File: src/rtl/nfc_pkg.sv
// nfc_pkg
//   Shared definitions for the NAND flash controller ready/busy path:
//   default configuration widths and the ready/busy monitor FSM encoding.
//   No ports (package).
package nfc_pkg;

  // Default width of the tWB wait configuration field.
  localparam int TWB_W_DEF = 8;
  // Default width of the busy-timeout counter/configuration.
  localparam int TO_W_DEF  = 20;

  // Ready/busy monitor states.
  typedef enum logic [2:0] {
    ST_IDLE = 3'd0,
    ST_TWB  = 3'd1,
    ST_BUSY = 3'd2,
    ST_DONE = 3'd3,
    ST_TMO  = 3'd4,
    ST_GAP  = 3'd5
  } nfc_state_t;

endpackage

File: src/rtl/nfc_sync2.sv
// nfc_sync2
//   Generic 2-flop synchronizer for asynchronous level inputs. The reset
//   value is a parameter so the synchronized output starts in the state the
//   consumer treats as benign.
// Ports
//   clk    in   1      destination clock
//   rst_n  in   1      asynchronous, active-low reset
//   d      in   WIDTH  asynchronous input
//   q      out  WIDTH  synchronized output (2-cycle latency)
module nfc_sync2 #(
  parameter int               WIDTH   = 1,
  parameter logic [WIDTH-1:0] RST_VAL = '0
) (
  input  logic             clk,
  input  logic             rst_n,
  input  logic [WIDTH-1:0] d,
  output logic [WIDTH-1:0] q
);

  logic [WIDTH-1:0] meta;

  always_ff @(posedge clk or negedge rst_n) begin
    if (!rst_n) begin
      meta <= RST_VAL;
      q    <= RST_VAL;
    end else begin
      meta <= d;
      q    <= meta;
    end
  end

endmodule

File: src/rtl/nfc_rb_monitor.sv
// nfc_rb_monitor
//   clk_2x-domain NAND ready/busy monitor, feeding the clk_2x->clk pulse
//   synchronizer. After a command is issued it waits tWB, then debounces the
//   synchronized R/B# pin and emits exactly one ready_pulse (or, with the
//   timeout feature, timeout_pulse) per command. A mandatory quiet GAP after
//   every output pulse keeps pulses far enough apart for the slow domain.
//
// Handshake: start is a single-cycle strobe with no back-pressure; a start
//   seen outside IDLE is dropped and flagged by start_err one cycle later.
//   ready_pulse / timeout_pulse / start_err are single-cycle strobes with no
//   acknowledge.
//
// Configuration macro: NFC_RB_TIMEOUT_EN
//   defined   -> busy timeout counter active (to_cyc != 0 enables it)
//   undefined -> no timeout logic; timeout_pulse stays 0, to_cyc unused
//
// Ports
//   clk_2x         in   1      fast clock (2x system clk)
//   rst_n          in   1      asynchronous, active-low reset
//   start          in   1      command with busy phase issued (1-cycle)
//   twb_cyc        in   TWB_W  tWB wait in clk_2x cycles, sampled at start
//   to_cyc         in   TO_W   busy timeout in cycles, sampled at start; 0 = off
//   rb_n_pad       in   1      raw asynchronous R/B# pin (1 = ready)
//   ready_pulse    out  1      device returned ready (1-cycle)
//   timeout_pulse  out  1      busy exceeded to_cyc (1-cycle)
//   busy           out  1      accepted start through the pulse cycle
//   start_err      out  1      start received while not IDLE (1-cycle)
module nfc_rb_monitor
  import nfc_pkg::*;
#(
  parameter int TWB_W   = TWB_W_DEF,
  parameter int DEB_LEN = 4,
  parameter int GAP     = 4,
  parameter int TO_W    = TO_W_DEF
) (
  input  logic             clk_2x,
  input  logic             rst_n,
  input  logic             start,
  input  logic [TWB_W-1:0] twb_cyc,
  input  logic [TO_W-1:0]  to_cyc,
  input  logic             rb_n_pad,
  output logic             ready_pulse,
  output logic             timeout_pulse,
  output logic             busy,
  output logic             start_err
);

  localparam int DEB_W = $clog2(DEB_LEN + 1);

  logic             rb_s;
  nfc_sync2 #(.WIDTH(1), .RST_VAL(1'b1)) u_rb_sync (
    .clk   (clk_2x),
    .rst_n (rst_n),
    .d     (rb_n_pad),
    .q     (rb_s)
  );

  nfc_state_t       state;
  // cnt is shared: tWB countdown in TWB, quiet-period countdown in GAP.
  logic [TWB_W-1:0] cnt;
  logic [DEB_W-1:0] deb;
  logic             to_expire;

`ifdef NFC_RB_TIMEOUT_EN
  logic [TO_W-1:0]  to_cnt;

  // Expiry is taken on the BUSY cycle that would bring to_cnt to 0, so a
  // to_cyc of N yields the timeout after exactly N BUSY cycles.
  assign to_expire = (state == ST_BUSY) && (to_cnt == TO_W'(1));

  always_ff @(posedge clk_2x or negedge rst_n) begin
    if (!rst_n) begin
      to_cnt <= '0;
    end else if (state == ST_IDLE && start) begin
      to_cnt <= to_cyc;
    end else if (state == ST_BUSY && to_cnt != '0) begin
      to_cnt <= to_cnt - 1'b1;
    end
  end
`else
  logic unused_to_cyc;
  assign unused_to_cyc = ^to_cyc;
  assign to_expire     = 1'b0;
`endif

  always_ff @(posedge clk_2x or negedge rst_n) begin
    if (!rst_n) begin
      state         <= ST_IDLE;
      cnt           <= '0;
      deb           <= '0;
      ready_pulse   <= 1'b0;
      timeout_pulse <= 1'b0;
      busy          <= 1'b0;
      start_err     <= 1'b0;
    end else begin
      start_err     <= start && (state != ST_IDLE);
      ready_pulse   <= 1'b0;
      timeout_pulse <= 1'b0;
      case (state)
        ST_IDLE: begin
          if (start) begin
            busy  <= 1'b1;
            deb   <= '0;
            cnt   <= twb_cyc;
            state <= (twb_cyc == '0) ? ST_BUSY : ST_TWB;
          end
        end
        ST_TWB: begin
          // rb_s is not trusted yet: the device may not have pulled R/B# low.
          if (cnt <= TWB_W'(1)) state <= ST_BUSY;
          else                  cnt   <= cnt - 1'b1;
        end
        ST_BUSY: begin
          // Ready is tested first so it wins over a same-cycle timeout.
          if (deb == DEB_W'(DEB_LEN)) begin
            state       <= ST_DONE;
            ready_pulse <= 1'b1;
          end else if (to_expire) begin
            state         <= ST_TMO;
            timeout_pulse <= 1'b1;
          end else if (rb_s) begin
            deb <= deb + 1'b1;
          end else begin
            deb <= '0;
          end
        end
        ST_DONE, ST_TMO: begin
          // The pulse is high during this cycle; busy drops with it.
          busy  <= 1'b0;
          cnt   <= TWB_W'(GAP);
          state <= ST_GAP;
        end
        ST_GAP: begin
          if (cnt <= TWB_W'(1)) state <= ST_IDLE;
          else                  cnt   <= cnt - 1'b1;
        end
        default: state <= ST_IDLE;
      endcase
    end
  end

endmodule

File: config.mk
export PLATFORM = ihp-sg13g2
export DESIGN_NAME = nfc_rb_monitor
export DESIGN_NICKNAME = d
export VERILOG_FILES = /design/src/rtl/nfc_pkg.sv /design/src/rtl/nfc_sync2.sv /design/src/rtl/nfc_rb_monitor.sv
export SDC_FILE = /design/constraint.sdc
export NUM_CORES = 1
export LEC_CHECK = 0
export ABC_AREA = 1
export ABC_CLOCK_PERIOD_IN_PS = 1030
export BUFFER_PORTS_ARGS = -buffer_cell sg13g2_buf_2
export CAP_MARGIN = 25
export CORE_MARGIN = 35
export CORE_UTILIZATION = 46
export DETAILED_ROUTE_END_ITERATION = 12
export PLACE_DENSITY = 0.78
export SKIP_LAST_GASP = 1
export SLEW_MARGIN = 20
export SYNTH_ARGS = -nofsm -noshare
export SYNTH_HDL_FRONTEND = slang
export SYNTH_SLANG_ARGS = --single-unit
File: constraint.sdc
create_clock -name clk_2x -period 1.03 [get_ports clk_2x]
set_input_delay 0.206 -clock clk_2x [delete_from_list [all_inputs] [get_ports clk_2x]]
set_output_delay 0.206 -clock clk_2x [all_outputs]
set_load 0.1 [all_outputs]
==> run metrics, run 1 <==
number of CTS-inserted buffers 5; Global Route Usage Sum 2.806%; total iterations of the first detailed-routing run 4; cell type with the largest total area after synthesis sg13g2_dfrbpq_1; hold violation count in the final report 0; # rows 16; Port Buffers 14; total DRC errors in the routed layout 0; maximum level of the CTS H-tree 2; residual antenna-violating net count after detailed routing 0; area of the multi-input gates 921.7 um2; register area 941.7 um2; # Max-Cap Violations 0; vias in the first global route about 980; max frequency 1024 MHz; area share of the largest cell type after synthesis roughly half; leakage power figure between 100 and 150 nW; status complete, no violations; final critical path time including I/O delays and setup 976.3 ps; area of the placeable core ~3900 um2; logic gate share of total power between 40% and 50%; average size of a mapped cell ~14 um2; simple-gate share of the synthesized area 32.08%; hold_sp rb_n_pad; number of diodes 0; share of final-layout standard cells stronger than drive strength 1 28.33%; Crit. Startpoint state[0]; cell at the slowest stage of the critical path sg13g2_dfrbpq_2; count of final max-slew check failures 0; Worst Path Class, Setup flip-flop to flip-flop; dpl ws -20.62 ps; Reg power frac 46.4%; count of fill cells added during filler insertion 210; vias between 900 and 1000; unrepaired setup endpoints after global routing true; clock slew seen by the registers of the worst setup and hold paths 60 ps; share of the synthesized netlist area taken by xor and xnor gates 1.505%; mapped cell area 1929 um2; detailed router's first-iteration violation count between 70 and 80; maximum cell stage delay along the critical path 210 ps; wire length of the first global-routing pass 5522 um; total congestion overflow 0; clock network fraction of design power 7.8%; post-route worst setup slack 53.69 ps; DIE WIDTH 134.8 um; maximum resistive drop on vdd 14.80 mV; count of hold buffers inserted by post-cts repair 0; GP Congestion 0.4713; largest net degree at the start of global routing 9; Post-Synthesis Net Count 172; overall power consumption around 0.0033 W; Worst Setup End Kind flip-flop; maximum clock path buffer count 2; slew at the pin with the worst max-slew slack about 220 ps; DR vias/cell 5.517; worst-case clock skew 17.91 ps; cell breakdown of the critical path nor2_2, nand2_2, nor2_2, nor2_2, nor2_2, buf_2, inv_4, o21ai_1; number of unique standard cell types used by synthesis 22; tap cells 0; total non-filler cell area in the finished layout 2332 um2; data required time of the worst path 1090 ps; Synth area leaders sg13g2_dfrbpq_1, sg13g2_nand2_1, sg13g2_nor2_1, sg13g2_o21ai_1, sg13g2_inv_1; clock tree from TritonCTS built; cell family contributing the most delay on the critical path simple AND/OR/NAND/NOR gates; area of the die 18160 um2; Post-Place Cells ~170; synth-to-layout area growth 20.88%; worst slew margin relative to its limit 91.08%; buffer and inverter count on the worst path 2; most numerous cell on the critical path sg13g2_nor2_2; P per Cell Area 1432 nW/um2; Switching Share 36.50%; Initial Util 49.58%; Ys Warns 1; mux share of post-synthesis cell area 0%; compound-gate portion of the synthesized area about an eighth; switching power total about 0.0012 W; antenna violations before repair 0; sink count of the clock tree 19; number of max-fanout violations in the final report 0; routed length per placed instance between 20 and 25 um; register area share after synthesis 48.26%; I/O Pins 36; main combinational cell family by area after synthesis simple AND/OR/NAND/NOR gates; wirelength, routed ~3700 um; Crit Reg-Reg Startpoint state[0]; insertion delay of the later-clocked pin in the worst-skew pair 200 ps; non-filler cells, final 180; Placed Area 2156 um2; synthesized netlist cell count 140; fraction of the core area covered by cells at the end of the flow around 60%; post-detail-place hpwl about 2900 um; number of storage elements in the synthesis netlist 19; min-delay worst type input port to flip-flop; CP max FO 8; internal power 0.002120 W; arrival time reported for the critical path endpoint 1040 ps; critical path startpoint category flip-flop; clock tree root driver cell sg13g2_buf_2; final worst-path cycle share 94.79%; Final setup violation count 0; number of nets in the final layout 213; die height between 100 and 150 um
power groups by stage:
stage | combinational (W) | clock (W) | sequential (W)
2_1_floorplan | 0.000863 | 0 | 0.00163
3_3_place_gp | 0.00131 | 0 | 0.00152
3_5_place_dp | 0.00136 | 0 | 0.00154
4_1_cts | 0.00140 | 0.000267 | 0.00152
5_1_grt | 0.00168 | 0.000296 | 0.00157
6_report | 0.00153 | 0.000262 | 0.00155
cell usage after synthesis:
master,number
sg13g2_nor3_1,3
sg13g2_buf_1,1
sg13g2_o21ai_1,12
sg13g2_a21oi_2,1
sg13g2_nand2b_1,3
sg13g2_nor2_2,5
sg13g2_a22oi_1,4
sg13g2_inv_2,1
sg13g2_inv_4,1
sg13g2_nand4_1,1
sg13g2_nor2_1,16
sg13g2_nand2_2,1
sg13g2_nand3_1,7
sg13g2_nor2b_1,7
sg13g2_xnor2_1,2
sg13g2_dfrbpq_1,19
sg13g2_nand3b_1,1
sg13g2_nand2_1,29
sg13g2_nor4_1,2
sg13g2_inv_1,16
sg13g2_a21oi_1,7
sg13g2_tielo,1
metrics by stage:
step                      TNS, ps  hold slack, ps
after floorplan                 0           183.6
after global placement          0           184.7
after detailed placement   -28.64           186.4
after CTS                       0           109.3
after global routing       -75.19           90.79
final                           0           112.2
placed cells by master (no fill, tap or decap), drive strengths merged:
cell    Yosys  layout
o21ai      12      12
nand3       7       7
nor2b       7       7
nand2      30      30
buf         1      40
tielo       1       1
inv        18      19
nor2       21      21
nor3        3       3
nand2b      3       3
a21oi       8       8
nor4        2       2
dfrbpq     19      19
nand3b      1       1
a22oi       4       4
xnor2       2       2
nand4       1       1
path summary, 6_finish.rpt:
path,end,slack [ps],depth (start not counted)
min in group asynchronous,deb[2],220,1
max in group asynchronous,start_err,610,2
worst max register to register,cnt[2],50,8
worst min-delay path,u_rb_sync.meta,110,2
worst max-delay path,cnt[2],50,8
worst min register to register,u_rb_sync.q,200,0
worst reg2reg max path: cells and delay by family, from the launching register on:
kind	cells	stage delay, ps
AOI/OAI and AO/OA	1	90
buffers and inverters	2	160
DFF	1	210
and+or+nand+nor	5	400
registers in the layout, summed over array words and instances, names as in the netlist:
name,cells
cnt,8
deb,3
start_err,1
busy,1
u_rb_sync.q,1
u_rb_sync.meta,1
state,3
ready_pulse,1
logic make-up (layout without fill, tap and decap cells):
group | Yosys count | count (layout)
flops | 19 | 19
compound gates | 24 | 24
buf+inv | 19 | 59
xor+xnor | 2 | 2
other cells | 1 | 1
simple gates | 75 | 75
layer usage:
layer / global-route usage [%] / routed length (um)
Metal5: 0 / 0
Metal4: 0 / 39
Metal3: 4.461 / 1520
Metal2: 7.034 / 2156
layout make-up:
| cell class | count | area share (%) |
|---|---|---|
| Clock inverter | 1 | 0.2335 |
| Sequential cell | 19 | 40.39 |
| Multi-Input combinational cell | 101 | 39.53 |
| Clock buffer | 5 | 1.946 |
| Inverter | 18 | 4.591 |
| Timing Repair Buffer | 35 | 13.00 |
| Tie cell | 1 | 0.3113 |
repair_timing:
item | in CTS | in global routing
setup buffers | 1 | 8
setup endpoints to repair | 5 | 14
gates resized for setup | 0 | 19
pin swaps | 1 | 5
Note: power is estimated with default switching activity, not from simulation.
==> inputs of run 2 (changes only) <==
BUFFER_PORTS_ARGS = -buffer_cell sg13g2_buf_1   (was -buffer_cell sg13g2_buf_2)
==> run metrics, run 2 (synthesis gave the netlist of run 1 again) <==
detailed router's first-iteration violation count 63 (-18%); number of diodes 0 (unchanged); max frequency 1001 MHz (-2.2%); share of final-layout standard cells stronger than drive strength 1 20.90% (-7.4 points); CP max FO 4 (-4); count of hold buffers inserted by post-cts repair 0 (unchanged); wirelength, routed 3797 um (+2.2%); maximum resistive drop on vdd 12.09 mV (-18%); most common cell after layout, fill and taps aside sg13g2_nand2_1; worst slew margin relative to its limit 91.18% (+0.094 points); count of fill cells added during filler insertion 216 (+2.9%); number of max-fanout violations in the final report 0 (unchanged); register area 938.0 um2 (-0.39%); clock tree from TritonCTS built; P per Cell Area 1453 nW/um2 (+1.5%); hold_sp rb_n_pad; total DRC errors in the routed layout 0 (unchanged); vias 1012 (+1.9%); insertion delay of the later-clocked pin in the worst-skew pair 190 ps (about the same); Regs by FF count cnt: 8 flops, deb: 3 flops, state: 3 flops; antenna violations before repair 0 (unchanged); final worst-path cycle share 96.96% (+2.2 points); Worst Setup End Kind flip-flop; maximum level of the CTS H-tree 2 (unchanged); area of the die 18160 um2 (unchanged); vias in the first global route 952 (-2.5%); number of CTS-inserted buffers 5 (unchanged); register with the highest flop count cnt; min-delay worst type input port to flip-flop; cell at the slowest stage of the critical path sg13g2_dfrbpq_2; Initial Util 49.58% (unchanged); residual antenna-violating net count after detailed routing 0 (unchanged); # Max-Cap Violations 0 (unchanged); I/O Pins 36 (unchanged); DIE WIDTH 134.8 um (unchanged); area of the multi-input gates 918.1 um2 (-0.39%); clock tree root driver cell sg13g2_buf_2; final critical path time including I/O delays and setup 998.7 ps (+22.42 ps); hold endpoint u_rb_sync.meta; total iterations of the first detailed-routing run 4 (unchanged); Final setup violation count 0 (unchanged); max reg flops 8 (unchanged); sink count of the clock tree 19 (unchanged); arrival time reported for the critical path endpoint 1050 ps (about the same); worst-case clock skew 5.969 ps (-11.94 ps); most frequent cells in the layout sg13g2_nand2_1, sg13g2_buf_1, sg13g2_inv_1; # rows 16 (unchanged); total congestion overflow 0 (unchanged); cell breakdown of the critical path nor2_2, nand2_2, buf_1, inv_2, nand2_2, nand2_1, nand3_1, o21ai_1; number of nets in the final layout 210 (-1.4%); critical path startpoint category flip-flop; worst r2r dst deb[2]; routed length per placed instance 21.45 um (+3.9%); Global Route Usage Sum 2.745% (-0.061 points); status complete, no violations; Worst Path Class, Setup flip-flop to flip-flop; r2r setup slk 30 ps (-20 ps); tap cells 0 (unchanged); area of the placeable core 3890 um2 (unchanged); die height 134.8 um (unchanged); post-detail-place hpwl 2973 um (+2.0%); leakage power figure 111.3 nW (+1.2%); dpl ws -19.08 ps (+1.535 ps); DR vias/cell 5.718 (+3.6%); most numerous cell on the critical path sg13g2_nand2_2; Crit Reg-Reg Startpoint state[0]; Port Buffers 14 (unchanged); hold violation count in the final report 0 (unchanged); wire length of the first global-routing pass 5522 um (unchanged); total non-filler cell area in the finished layout 2283 um2 (-2.1%); count of final max-slew check failures 0 (unchanged); maximum cell stage delay along the critical path 220 ps (about the same); slew at the pin with the worst max-slew slack 221.2 ps (-2.345 ps); maximum clock path buffer count 2 (unchanged); Placed Area 2136 um2 (-0.93%); data required time of the worst path 1080 ps (about the same); Register-to-Register Path Depth 8 (unchanged); synth-to-layout area growth 18.34%; unrepaired setup endpoints after global routing true; GP Congestion 0.4715 (about the same); worst hold path cell count 2 (unchanged); clock slew seen by the registers of the worst setup and hold paths 50 ps (about the same); post-route worst setup slack 31.27 ps (-22.42 ps); largest net degree at the start of global routing 9 (unchanged)
-- run 2: layer usage --
layer	part of all wire, %	vias to the layer above	track usage [%]	routed length [um]
Metal4	4.1	0	0	156
Metal1	-	541	-	-
Metal5	0	-	0	0
Metal3	38	36	3.987	1426
Metal2	58	435	7.359	2214
-- run 2: how the worst max path moves through the flow --
stage / from / slack (ps) / end / cells after the start
CTS: state[1] / 6 / deb[2] / 8
finish: state[0] / 30 / deb[2] / 8
global route: state[0] / -30 / cnt[6] / 8
global placement: cnt[1] / -2 / cnt[6] / 8
detailed placement: cnt[1] / -20 / cnt[6] / 8
floorplan: state[1] / 70 / cnt[4] / 8
-- run 2: critical path: cells and delay by family, from the launching register on --
kind,cells,cell delay [ps]
flops,1,220
simple gates,5,420
compound gates,1,60
buf+inv,2,180
-- run 2: area by class of cell --
class | instances | area share, %
repair buffers | 32 | 11.53
clock inverters | 1 | 0.2385
inverters | 18 | 4.610
multi-input cells | 101 | 40.22
tie cells | 1 | 0.3180
clock buffers | 5 | 1.987
flip-flops and latches | 19 | 41.10
-- run 2: power breakdown --
part | switching, W | internal, W
logic | 0.000929 | 0.000583
registers | 0.000138 | 0.00142
clock network | 0.000149 | 0.0000993
total | 0.00122 | 0.00210
-- run 2: repair_timing --
item                                    CTS  global route
resized for setup                         2            14
endpoints found under the setup margin    5            12
setup buffers                             1             5
pin swaps                                 1             4
-- run 2: through the flow --
stage                     utilization (%)  std cells  hold slack [ps]  TNS (ps)  power [W]
final                               58.68        177            119.6         0   0.003317
after CTS                           56.48        172            111.4         0   0.003156
after floorplan                         -        140            183.6         0   0.002492
after global placement              54.90        165            184.1    -1.787   0.002825
after global routing                58.68        177            101.1    -149.0   0.003508
after detailed placement            54.90        165            184.2    -38.58   0.002890
